File: src/rtl/icache.sv
// ---------------------------------------------------------------------------
// icache -- direct-mapped instruction cache with SETS one-word frames.
//
// A lookup that hits in IDLE is answered combinationally in the same cycle.
// A miss latches the word address, moves to FETCH, and holds a single read
// request to the memory controller until iwait drops. The returned word is
// then written into the frame. An invalidate that arrives during a fetch
// marks that fill as discarded, so the frame is left invalid.
//
// Ports
//   CLK       in   rising-edge clock
//   nRST      in   synchronous reset, active-high
//   imemREN   in   datapath instruction read request
//   imemaddr  in   datapath byte address [31:0]
//   ihit      out  imemload holds the requested word this cycle
//   imemload  out  instruction word to the datapath [31:0]
//   iREN      out  read request to the memory controller
//   iaddr     out  word-aligned fetch address [31:0]
//   iwait     in   memory controller busy (0 = iload valid)
//   iload     in   word from the memory controller [31:0]
//   inval     in   invalidate all frames
// ---------------------------------------------------------------------------
module icache #(
    parameter int SETS = 16
) (
    input  logic        CLK,
    input  logic        nRST,
    input  logic        imemREN,
    input  logic [31:0] imemaddr,
    output logic        ihit,
    output logic [31:0] imemload,
    output logic        iREN,
    output logic [31:0] iaddr,
    input  logic        iwait,
    input  logic [31:0] iload,
    input  logic        inval
);

    localparam int IW = $clog2(SETS);
    localparam int TW = 30 - IW;

    typedef enum logic {IDLE, FETCH} state_t;

    state_t            r_state;
    logic [SETS-1:0]   r_valid;
    logic [TW-1:0]     r_tag  [SETS];
    logic [31:0]       r_data [SETS];
    logic [31:0]       r_addr;
    logic              r_discard;

    logic [IW-1:0]     w_idx;
    logic [TW-1:0]     w_tag;
    logic [IW-1:0]     w_fill_idx;
    logic [TW-1:0]     w_fill_tag;
    logic              w_lookup;
    logic              w_fill;
    logic              w_unused;

    assign w_idx      = imemaddr[IW+1:2];
    assign w_tag      = imemaddr[31:IW+2];
    assign w_fill_idx = r_addr[IW+1:2];
    assign w_fill_tag = r_addr[31:IW+2];
    // Byte offset never affects which word is returned.
    assign w_unused   = &{1'b0, imemaddr[1:0]};

    assign w_lookup = (r_state == IDLE) && imemREN && !inval
                      && r_valid[w_idx] && (r_tag[w_idx] == w_tag);

    // A fill lands only when the transfer completes, nothing invalidated it
    // during the fetch (now or earlier), and reset is not overriding it.
    assign w_fill = (r_state == FETCH) && !iwait && !r_discard && !inval && !nRST;

    assign ihit     = w_lookup;
    assign imemload = w_lookup ? r_data[w_idx] : 32'd0;
    assign iREN     = (r_state == FETCH);
    assign iaddr    = (r_state == FETCH) ? r_addr : 32'd0;

    // Control state: FSM, valid bits, latched address, discard flag.
    always_ff @(posedge CLK) begin
        if (nRST) begin
            r_state   <= IDLE;
            r_valid   <= '0;
            r_addr    <= 32'd0;
            r_discard <= 1'b0;
        end else begin
            case (r_state)
                IDLE: begin
                    if (inval) begin
                        r_valid <= '0;
                    end else if (imemREN && !w_lookup) begin
                        r_addr    <= {imemaddr[31:2], 2'b00};
                        r_discard <= 1'b0;
                        r_state   <= FETCH;
                    end
                end
                FETCH: begin
                    if (inval) begin
                        r_valid   <= '0;
                        r_discard <= 1'b1;
                    end
                    if (!iwait) begin
                        if (w_fill)
                            r_valid[w_fill_idx] <= 1'b1;
                        r_discard <= 1'b0;
                        r_state   <= IDLE;
                    end
                end
                default: r_state <= IDLE;
            endcase
        end
    end

    // Frame storage needs no reset: the valid bits gate every use.
    always_ff @(posedge CLK) begin
        if (w_fill) begin
            r_tag[w_fill_idx]  <= w_fill_tag;
            r_data[w_fill_idx] <= iload;
        end
    end

endmodule

File: config.mk
export PLATFORM = asap7
export DESIGN_NAME = icache
export DESIGN_NICKNAME = d
export VERILOG_FILES = /design/src/rtl/icache.sv
export SDC_FILE = /design/constraint.sdc
export NUM_CORES = 1
export LEC_CHECK = 0
export BUFFER_PORTS_ARGS = -buffer_cell BUFx2_ASAP7_75t_R
export CAP_MARGIN = 20
export CORE_UTILIZATION = 34
export CORNER = WC
export CTS_BUF_LIST = BUFx8_ASAP7_75t_R
export CTS_CLUSTER_SIZE = 30
export DETAILED_ROUTE_END_ITERATION = 8
export HOLD_SLACK_MARGIN = 3.0
export PLACE_DENSITY = 0.56
export SKIP_LAST_GASP = 1
export SYNTH_ARGS = -nofsm -noshare
export SYNTH_HDL_FRONTEND = slang
export SYNTH_SLANG_ARGS = --single-unit
File: constraint.sdc
# times in ps, capacitances in fF
create_clock -name CLK -period 800 [get_ports CLK]
set_input_delay 40 -clock CLK [delete_from_list [all_inputs] [get_ports CLK]]
set_output_delay 40 -clock CLK [all_outputs]
set_load 5 [all_outputs]
==> flow_summary.ini, run 1 <==
[outcome]
status = complete, but fails checks
violations = setup timing

[floorplan]
initial_utilization_pct = 34.3
core_area_mm2 = 0.00197
ios = 135
die_h_um = 46.6
row_count = 164
fp.dieW_um = 46.6
dieArea_mm2 = 0.00217

[worst_setup_path]
r2r_slack_ps = -14
critPathLaunch = r_tag[3][18]$_DFFE_PP_
crit_chain = NAND2x1 -> OA211x2 -> OA33x2 -> AND2x4 -> AOI211x1 -> AND5x1 -> AND5x2 -> AND5x2 -> BUFx6f -> BUFx6f -> OA21x2 -> BUFx6f
cp_data_arrival_time_ps = 806
start_kind = flip-flop
critPathBufInv = 3
path_max_fanout = 8
cpMaxStageDelayCell = DFFHQNx1
r2r_start = r_tag[3][18]$_DFFE_PP_
cp_top_family = simple AND/OR/NAND/NOR gates
crit_top_cell = BUFx6f
slowest_delay_ps = 85
crit_type = flip-flop to output pin
worstSetupEndpointType = output pin
worst_ep_required_time_ps = 760
r2r_cells = 16
worstReg2RegEnd = r_addr[20]$_SDFFE_PP0P_

[logic_synthesis]
synth_area_um2 = 677
ys_types = 32
synth-main-ff-cell = DFFHQNx1
synth_top_cell_area_share_pct = 42.0
yosys_warnings = 1
synth_area_leader_cell = DFFHQNx1
synthTopCellsByArea = DFFHQNx1 (42%), OA21x2 (8.3%), NAND2x1 (8.1%)
synthesis.area_per_instance_um2 = 0.127
yosysSeqAreaShare_pct = 42.0
ys_seq_elements = 976
synthArstFlopShare_pct = 0
synthCells = 5320

[timing]
slew_headroom_pct = 5.88
worst_slew_pin_slew_ps = 301
setup_viol_count_final = 41
whs_ps = 13.9
hold_viol = 0
fin_crit_ps = 846
slew_violations = 0
max_freq_mhz = 1180
skew_ps = 12.5
rsz0062_at_grt = yes
final.setup.worst_slack_ps = -46.3
timing.final.crit_share_pct = 106
setup_tns_ps = -1229

[cts]
clock-root-buffer = BUFx8
numCtsBuffers = 118
path_clk_slew_ps = 23
cts.sinks = 976
clockBufferDepth = 3
cts-htree-levels = 3
cts_tree = done
clk_latency_ps = 153

[drt]
m4_length_mm = 1.68
route.m3.wl_mm = 9.10
drc_errors = 0
ant_nets = 0
avgViaCountPerCell = 8.29
detail_route.wl_per_cell_um = 3.16
drt_wl_total_mm = 19.0
drt_iter0_markers = 850
first_pass_iters = 7
routedLengthm2_mm = 7.73
vias = 49700

[global_route]
grt-busiest-layer = M2
grt_pass1_wl_mm = 27.0
grt_overflow = 0
grt_use_total_pct = 10.2
grt_max_degree = 93
grt_use_m2_pct = 25.2
grt_pass1_vias = 42600
use_m3_pct = 20.5
m4_usage_pct = 1.98

[finish]
final_common_cell = DFFHQNx1
nNetsFinal = 5562
area_growth_pct = 7.90
layout_common_cells = DFFHQNx1 (975), NAND2x1 (628), AO21x1 (561), OA21x2 (553), INVx1 (458)
drive_gt1_share_pct = 36.7
fill_cells = 9400
diodes = 0

[power_and_ir_drop]
p_leak_nw = 9880
irDropWorstVdd_uv = 1110
powerDensity_mw_per_mm2 = 3450

[placed_design]
port_buffers = 130
place.gp.congestion = 0.572
hpwl_mm = 11.3

[run]
cap_violations = 0

[min_path]
whs_path_depth = 4
hold_end = r_data[5][2]$_DFFE_PP_
hold_class = primary input to flip-flop
hp-start = iload[2]
-- registers in the layout, indices dropped and copies added (netlist names) --
name	cells
r_tag	416
r_discard	1
r_valid	16
r_addr	30
r_data	512
iREN	1
-- routing by layer --
layer  share of wire (%)  vias to the layer above
M3                    48                     2844
M7                 0.037                        -
M6                0.0053                        2
M2                    41                    28300
M4                   8.8                      293
M5                   2.3                        2
M1                     -                    18200
-- cell families after synthesis --
| group | share of synthesized area [%] |
|---|---|
| AOI/OAI and AO/OA | 30.2 |
| and+or+nand+nor | 19.1 |
| xor gates and xnor gates | 0.308 |
| DFF | 42.0 |
| buffers and inverters | 8.37 |
| other | 0.00646 |
-- metrics by stage --
step,total power (W),setup WS [ps],util [%],cells,area [um2]
after floorplan,0.00158,119,-,5321,677
after CTS,0.00252,-68.1,37.0,5990,730
final,0.00252,-46.3,37.0,5996,730
after global placement,0.00162,-2.70,34.6,5578,683
after global routing,0.00259,-74.5,37.0,5996,730
after detailed placement,0.00162,0.899,34.6,5578,683
-- final cells by class --
| class | instances | area, um2 | area share (%) |
|---|---|---|---|
| Sequential cell | 976 | 285 | 39.0 |
| Clock buffer | 148 | 25.9 | 3.55 |
| Clock inverter | 64 | 3.15 | 0.431 |
| Tap cell | 411 | 12.0 | 1.64 |
| Multi-Input combinational cell | 3415 | 336 | 46.0 |
| Tie cell | 2 | 0.0875 | 0.0120 |
| Inverter | 410 | 18.1 | 2.48 |
| Timing Repair Buffer | 570 | 50.5 | 6.92 |
-- cell usage after synthesis, types with 5 or more instances --
master,count
DFFHQNx1,976
NAND2x1,628
AO21x1,561
OA21x2,553
BUFx2,493
INVx1,410
OA211x2,384
AOI21x1,330
AND2x2,326
AND3x1,186
NOR2x1,167
OR3x1,120
AOI211x1,36
AO22x1,28
OAI21x1,21
OR2x2,18
BUFx3,14
XNOR2x2,13
BUFx6f,10
AND4x1,8
AO33x2,6
OA33x2,6
OR4x1,5
-- repair_timing --
item	CTS	global route
hold endpoints to repair	551	11
setup endpoints to repair	33	58
resized for setup	102	12
setup buffers	11	3
hold buffers	188	4
gates cloned	2	2
pin swaps	8	4
-- power by group --
| group | leakage, nW | internal [W] | switching (W) |
|---|---|---|---|
| combinational | 6390 | 0.000167 | 0.000165 |
| clock | 520 | 0.000500 | 0.000417 |
| sequential | 2970 | 0.00124 | 0.0000250 |
| total | 9880 | 0.00190 | 0.000607 |
-- worst register-to-register path: cells and delay by family, from the launching register on --
family	cells	stage delay (ps)
and+or+nand+nor	6	298
buffers and inverters	6	237
AOI/OAI and AO/OA	4	172
DFF	1	85
-- worst max-delay path by stage --
stage                     slack [ps]  depth (start not counted)      endpoint
after global placement            -3                         13  imemload[28]
after global routing             -75                         12  imemload[30]
after floorplan                  119                         12  imemload[22]
final                            -46                         12  imemload[28]
after detailed placement         0.9                         13  imemload[28]
after CTS                        -68                         12  imemload[23]
Power figures use the tool's default switching activity.
==> inputs of run 2 (changes only) <==
--- a/config.mk
+++ b/config.mk
@@ -5,8 +5,10 @@
 export SDC_FILE = /design/constraint.sdc
 export NUM_CORES = 1
 export LEC_CHECK = 0
+export ABC_AREA = 1
 export BUFFER_PORTS_ARGS = -buffer_cell BUFx2_ASAP7_75t_R
 export CAP_MARGIN = 20
+export CORE_MARGIN = 1.2
 export CORE_UTILIZATION = 34
 export CORNER = WC
 export CTS_BUF_LIST = BUFx8_ASAP7_75t_R
==> run 2 against run 1 <==
Effect of this change:
- the run now ends clean
- global-route usage shrank 1.1 points
- area after synthesis increased by 3.0%
- sequential cell count unchanged
- non-clock buffer count down 29
- synthesized cell count rose by 4.1%
- register-to-register slack improved by 130 ps
- hold slack gained 8.7 ps
- wire length fell by 7.1%
- clock power increased by 4.5%
- critical endpoint is now imemload[22]
- largest cell class unchanged
==> flow_summary.ini, run 2 <==
[worst_setup_path]
r2r_start = iREN$_SDFF_PP0_
crit_type = primary input to output pin
worstSetupEndpointType = output pin
cp_data_arrival_time_ps = 731
endpoint = imemload[22]
critPathLaunch = imemaddr[2]
worstReg2RegEnd = r_data[13][21]$_DFFE_PP_
start_kind = primary input
worst_ep_required_time_ps = 760
r2r_slack_ps = 114
r2r_cells = 8
path_max_fanout = 80

[finish]
drive_gt1_share_pct = 15.7
layout_common_cells = AO21x1 (1362), NOR2x1 (1024), DFFHQNx1 (975), BUFx2 (424), AOI21x1 (378)
final_common_cell = AO21x1
largest_register = r_data
nNetsFinal = 5774
area_growth_pct = 6.88
fin_util_pct = 36.6
reg_top3 = r_data: 512 flops, r_tag: 416 flops, r_addr: 30 flops
largest_reg_flops = 512
diodes = 0

[logic_synthesis]
yosysSeqAreaShare_pct = 40.8
synth_area_leader_cell = DFFHQNx1
synthesis.area_per_instance_um2 = 0.126
synth.most_common_cell = AO21x1
ys_seq_elements = 976
synth_area_um2 = 697
synthArstFlopShare_pct = 0
synth_top_cell_area_share_pct = 40.8
synthCells = 5536
synth_commonest_cells = AO21x1 (1362), NOR2x1 (1024), DFFHQNx1 (976)
synth-main-ff-cell = DFFHQNx1
ys_types = 33
yosys_warnings = 1
synthTopCellsByArea = DFFHQNx1 (41%), AO21x1 (17%), NOR2x1 (13%)

[power_and_ir_drop]
pwr-share-comb_pct = 13.7
pwr-share-clk_pct = 36.8
sequentialPowerShare_pct = 49.5
irDropWorstVdd_uv = 1440
switching_share_pct = 25.5
netSwitchingPower_w = 0.000662
intPower_w = 0.00193
p_leak_nw = 8790
powerDensity_mw_per_mm2 = 3490

[floorplan]
dieArea_mm2 = 0.00227
row_count = 167
initial_utilization_pct = 34.2
die_h_um = 47.7
ios = 135
fp.dieW_um = 47.7
core_area_mm2 = 0.00204

[outcome]
status = finished, final reports clean

[drt]
detail_route.wl_per_cell_um = 2.83
drc_errors = 0
drt_iter0_markers = 786
ant_nets = 0
avgViaCountPerCell = 7.80
first_pass_iters = 4
drt_wl_total_mm = 17.6
vias = 48500

[timing]
slew_headroom_pct = 5.79
timing.final.crit_share_pct = 96.3
rsz0062_at_grt = yes
slew_violations = 0
max_freq_mhz = 1300
setup_viol_count_final = 0
worst_slew_pin_slew_ps = 301
hold_viol = 0
final.setup.worst_slack_ps = 29.4
skew_ps = 18.7
fin_crit_ps = 771
setup_tns_ps = 0

[cts]
cts_tree = done
cts-htree-levels = 3
clock-root-buffer = BUFx8
clockBufferDepth = 3
cts.sinks = 976
numCtsBuffers = 120
clk_latency_ps = 158
path_clk_slew_ps = 23

[placed_design]
port_buffers = 130
preCtsSetupSlack_ps = 53.9
hpwl_mm = 10.6
place.gp.congestion = 0.563

[global_route]
grt_max_degree = 88
grt_overflow = 0
grt_pass1_wl_mm = 25.9
grt_use_total_pct = 9.10
grt_pass1_vias = 43200

[run]
cap_violations = 0

[min_path]
hold_class = primary input to flip-flop
==> run 2: cell types whose count changed in the layout (fill, tap and decap cells not counted), sizes merged, moves of 56 or more <==
cell / change
AND2: -209
AO21: +801
INV: -117
NAND2: -399
NOR2: +886
OA21: -526
OA211: -384
OAI21: +224
OR3: -56
==> run 2: layout make-up <==
type / count / area [um2]
clock buffer: 156 / 27.3
clock inverter: 64 / 4.23
fill: 9669 / 1290
inverter: 297 / 13.7
multi-input combinational: 3767 / 358
sequential: 976 / 285
tap: 418 / 12.2
tie: 2 / 0.0875
timing repair buffer: 541 / 45.3
==> run 2: through the flow <==
stage	total power [W]	cells	hold WS, ps	cell area, um2
6_report	0.00260	6221	22.6	745
2_1_floorplan	0.00162	5537	31.3	697
4_1_cts	0.00261	6221	5.72	745
3_5_place_dp	0.00166	5756	69.7	696
5_1_grt	0.00268	6221	8.29	745
3_3_place_gp	0.00166	5756	69.2	696
==> run 2: worst min path at each step <==
stage	startpoint	cells after the start	slack, ps	endpoint
2_1_floorplan	nRST	1	31	iREN$_SDFF_PP0_
3_3_place_gp	nRST	2	69	iREN$_SDFF_PP0_
3_5_place_dp	nRST	2	70	iREN$_SDFF_PP0_
4_1_cts	imemaddr[6]	7	6	r_addr[6]$_SDFFE_PP0P_
5_1_grt	imemaddr[6]	7	8	r_addr[6]$_SDFFE_PP0P_
6_report	imemaddr[30]	7	23	r_addr[30]$_SDFFE_PP0P_
==> run 2: critical path: stages <==
cell        delay, ps
BUFx8              46
CKINVDCx16         36
BUFx5             115
BUFx6f            119
AO21x1             53
AO21x1             24
AND3x1             45
NOR2x1             23
AOI22x1            43
NOR3x1             33
BUFx2              47
==> run 2: logic make-up after synthesis <==
logic type | synth area share (%)
AOI/OAI and AO/OA | 28.9
and+or+nand+nor | 22.4
DFF | 40.8
buffers and inverters | 7.88
xor gates and xnor gates | 0.0230
other | 0.00627
==> run 2: repair_timing <==
item | in CTS | in global routing
resized for setup | 0 | 9
setup buffers | 0 | 0
endpoints found under the setup margin | 0 | 33
endpoints found under the hold margin | 560 | 0
hold buffers | 245 | 0
==> run 2: routing by layer <==
| layer | up-vias | track usage (%) | share of wire [%] | wire, um |
|---|---|---|---|---|
| M1 | 18700 | - | - | - |
| M5 | 0 | 1.53 | 2.2 | 387 |
| M2 | 27300 | 22.4 | 43 | 7540 |
| M6 | 0 | 0 | 0 | 0 |
| M4 | 331 | 1.77 | 7.1 | 1250 |
| M3 | 2246 | 18.4 | 48 | 8420 |
| M7 | - | 0 | 0 | 0 |
==> run 2: power by group through the flow <==
| stage | Sequential [W] | Combinational, W | Clock [W] |
|---|---|---|---|
| 2_1_floorplan | 0.00132 | 0.000299 | 0 |
| 3_3_place_gp | 0.00133 | 0.000336 | 0 |
| 3_5_place_dp | 0.00133 | 0.000337 | 0 |
| 4_1_cts | 0.00129 | 0.000355 | 0.000968 |
| 5_1_grt | 0.00129 | 0.000374 | 0.00101 |
| 6_report | 0.00129 | 0.000355 | 0.000958 |
==> inputs of run 3 (changes only) <==
--- a/config.mk
+++ b/config.mk
@@ -16,6 +16,7 @@
 export DETAILED_ROUTE_END_ITERATION = 8
 export HOLD_SLACK_MARGIN = 3.0
 export PLACE_DENSITY = 0.56
+export REMOVE_ABC_BUFFERS = 1
 export SKIP_LAST_GASP = 1
 export SYNTH_ARGS = -nofsm -noshare
 export SYNTH_HDL_FRONTEND = slang
==> constraint.sdc (replaced) <==
# times in ps, capacitances in fF
create_clock -name CLK -period 740 [get_ports CLK]
set_input_delay 37 -clock CLK [delete_from_list [all_inputs] [get_ports CLK]]
set_output_delay 37 -clock CLK [all_outputs]
set_load 5 [all_outputs]
==> run 3 against run 2 <==
Effect of this change:
- the flow now finishes with violations (setup timing)
- power grew 8.3%
- clock-buffer cell count up 4
- sequential share of layout area decreased by 0.45 points
- final cell count grew 1.2%
- sequential power grew 8%
- clock skew decreased by 6.5 ps
- clock power rose by 9%
- hold slack worse by 5.0 ps
- combinational power increased by 9.6%
==> flow_summary.ini, run 3 (synthesized netlist as in run 2, its figures left out) <==
[cts]
cts_tree = done
clockBufferDepth = 3
numCtsBuffers = 118
path_clk_slew_ps = 22
clock-root-buffer = BUFx8
clk_latency_ps = 153
cts-htree-levels = 3
cts.sinks = 976

[power_and_ir_drop]
pwr-share-comb_pct = 13.8
sequentialPowerShare_pct = 49.4
irDropWorstVdd_uv = 1390
p_leak_nw = 9040
powerDensity_mw_per_mm2 = 3740
pwr-share-clk_pct = 36.8
switching_share_pct = 25.1
netSwitchingPower_w = 0.000708
intPower_w = 0.00210

[drt]
drt_iter0_markers = 803
drt_wl_total_mm = 17.6
first_pass_iters = 4
ant_nets = 0
avgViaCountPerCell = 7.74
drc_errors = 0
vias = 48700
detail_route.wl_per_cell_um = 2.79

[finish]
layout_common_cells = AO21x1 (1362), NOR2x1 (1022), DFFHQNx1 (975), BUFx2 (432), AOI21x1 (378)
fill_cells = 9618
drive_gt1_share_pct = 16.9
reg_top3 = r_data: 512 flops, r_tag: 416 flops, r_addr: 30 flops
nNetsFinal = 5843
diodes = 0
final_cell_count_no_fill = 6293
largest_reg_flops = 512
largest_register = r_data
final_common_cell = AO21x1
area_growth_pct = 8.15

[timing]
fin_crit_ps = 741
slew_headroom_pct = 17.2
hold_viol = 0
worst_slew_pin_slew_ps = 265
skew_ps = 12.2
final.setup.worst_slack_ps = -1.27
slew_violations = 0
setup_viol_count_final = 5
timing.final.crit_share_pct = 100
rsz0062_at_grt = yes
max_freq_mhz = 1350

[floorplan]
initial_utilization_pct = 34.2
ios = 135
dieArea_mm2 = 0.00227
die_h_um = 47.7
core_area_mm2 = 0.00204
fp.dieW_um = 47.7
row_count = 167

[global_route]
m4_usage_pct = 1.74
grt_pass1_vias = 42800
grt_use_m2_pct = 23.6
grt-busiest-layer = M2
use_m3_pct = 17.7
grt_use_total_pct = 9.09
grt_overflow = 0
grt_pass1_wl_mm = 25.8
grt_max_degree = 93

[worst_setup_path]
cp_data_arrival_time_ps = 704
r2r_cells = 8
worstReg2RegEnd = r_data[11][7]$_DFFE_PP_
path_max_fanout = 8
critPathLaunch = r_tag[5][0]$_DFFE_PP_
r2r_slack_ps = 18
crit_type = flip-flop to output pin
endpoint = imemload[17]
start_kind = flip-flop
r2r_start = iREN$_SDFF_PP0_
worstSetupEndpointType = output pin
worst_ep_required_time_ps = 703

[placed_design]
place.gp.congestion = 0.556
hpwl_mm = 10.7
dpl.cell_count = 5801
port_buffers = 130
preCtsSetupSlack_ps = -6.88

[run]
cap_violations = 0

[outcome]
violations = setup timing
status = complete, but fails checks

[min_path]
hold_class = primary input to flip-flop
run 3: changes by cell type in the layout (fill, tap and decap cells not counted), moves of 3 or more:
cell / previous run / this run
BUFx12f: 0 / 3
BUFx2: 424 / 432
BUFx3: 32 / 70
BUFx4f: 0 / 4
BUFx5: 32 / 27
BUFx6f: 49 / 72
BUFx8: 159 / 163
INVx2: 18 / 15
NOR3x1: 38 / 31
NOR3x2: 0 / 7
run 3: through the flow:
step                hold slack [ps]  util [%]  TNS [ps]  instance area (um2)  total power (W)
global route                   4.30      37.0     -1021                  754          0.00290
floorplan                      28.3         -   -357476                  656          0.00172
detailed placement             67.7      34.3     -62.7                  700          0.00180
finish                         17.6      37.0     -4.44                  754          0.00282
CTS                            4.48      37.0      -120                  753          0.00283
global placement               66.9      34.3      -119                  700          0.00180
run 3: what timing repair did:
action,in CTS,in global routing
endpoints found under the hold margin,558,0
endpoints found under the setup margin,33,33
setup buffers,24,5
cloned,1,0
pin swaps,19,5
hold buffers,242,0
gates resized for setup,71,10
run 3: power groups by stage:
stage	Sequential (W)	Clock, W	Combinational, W
final	0.00139	0.00104	0.000389
after CTS	0.00139	0.00105	0.000389
after detailed placement	0.00143	0	0.000366
after global routing	0.00140	0.00109	0.000410
after floorplan	0.00143	0	0.000290
after global placement	0.00143	0	0.000365
run 3: critical path: stages, from the launching register on:
cell and delay [ps]:
DFFHQNx1 88, AND2x2 42, NOR2x1 20, OAI21x1 17, NOR2x1 37, NOR3x1 40, INVx1 24, NAND2x1 14
OR4x1 58, NOR2x1 28, NAND2x2 24, BUFx6f 36, BUFx12f 42, NOR3x1 20, BUFx3 39
run 3: layout make-up:
| type | count | area (um2) | area share (%) |
|---|---|---|---|
| clock buffer | 160 | 28.0 | 3.71 |
| tap | 418 | 12.2 | 1.62 |
| inverter | 297 | 13.7 | 1.82 |
| multi-input combinational | 3767 | 359 | 47.6 |
| clock inverter | 61 | 3.38 | 0.449 |
| timing repair buffer | 612 | 53.2 | 7.06 |
| sequential | 976 | 285 | 37.7 |
| tie | 2 | 0.0875 | 0.0116 |
run 3: how the worst min path moves through the flow:
stage / start / endpoint / slack [ps] / depth (start not counted)
5_1_grt: imemaddr[12] / r_addr[12]$_SDFFE_PP0P_ / 4 / 6
4_1_cts: imemaddr[12] / r_addr[12]$_SDFFE_PP0P_ / 4 / 6
2_1_floorplan: nRST / iREN$_SDFF_PP0_ / 28 / 1
3_3_place_gp: nRST / r_discard$_SDFFE_PP0P_ / 67 / 2
3_5_place_dp: nRST / r_discard$_SDFFE_PP0P_ / 68 / 2
6_report: imemaddr[12] / r_addr[12]$_SDFFE_PP0P_ / 18 / 6
run 3: metal layers:
| layer | part of all wire [%] | vias to the layer above | wire length, um |
|---|---|---|---|
| M7 | 0 | - | 0 |
| M2 | 45 | 27500 | 7870 |
| M6 | 0 | 0 | 0 |
| M4 | 7.2 | 260 | 1270 |
| M5 | 1.6 | 0 | 284 |
| M1 | - | 18800 | - |
| M3 | 46 | 2168 | 8150 |
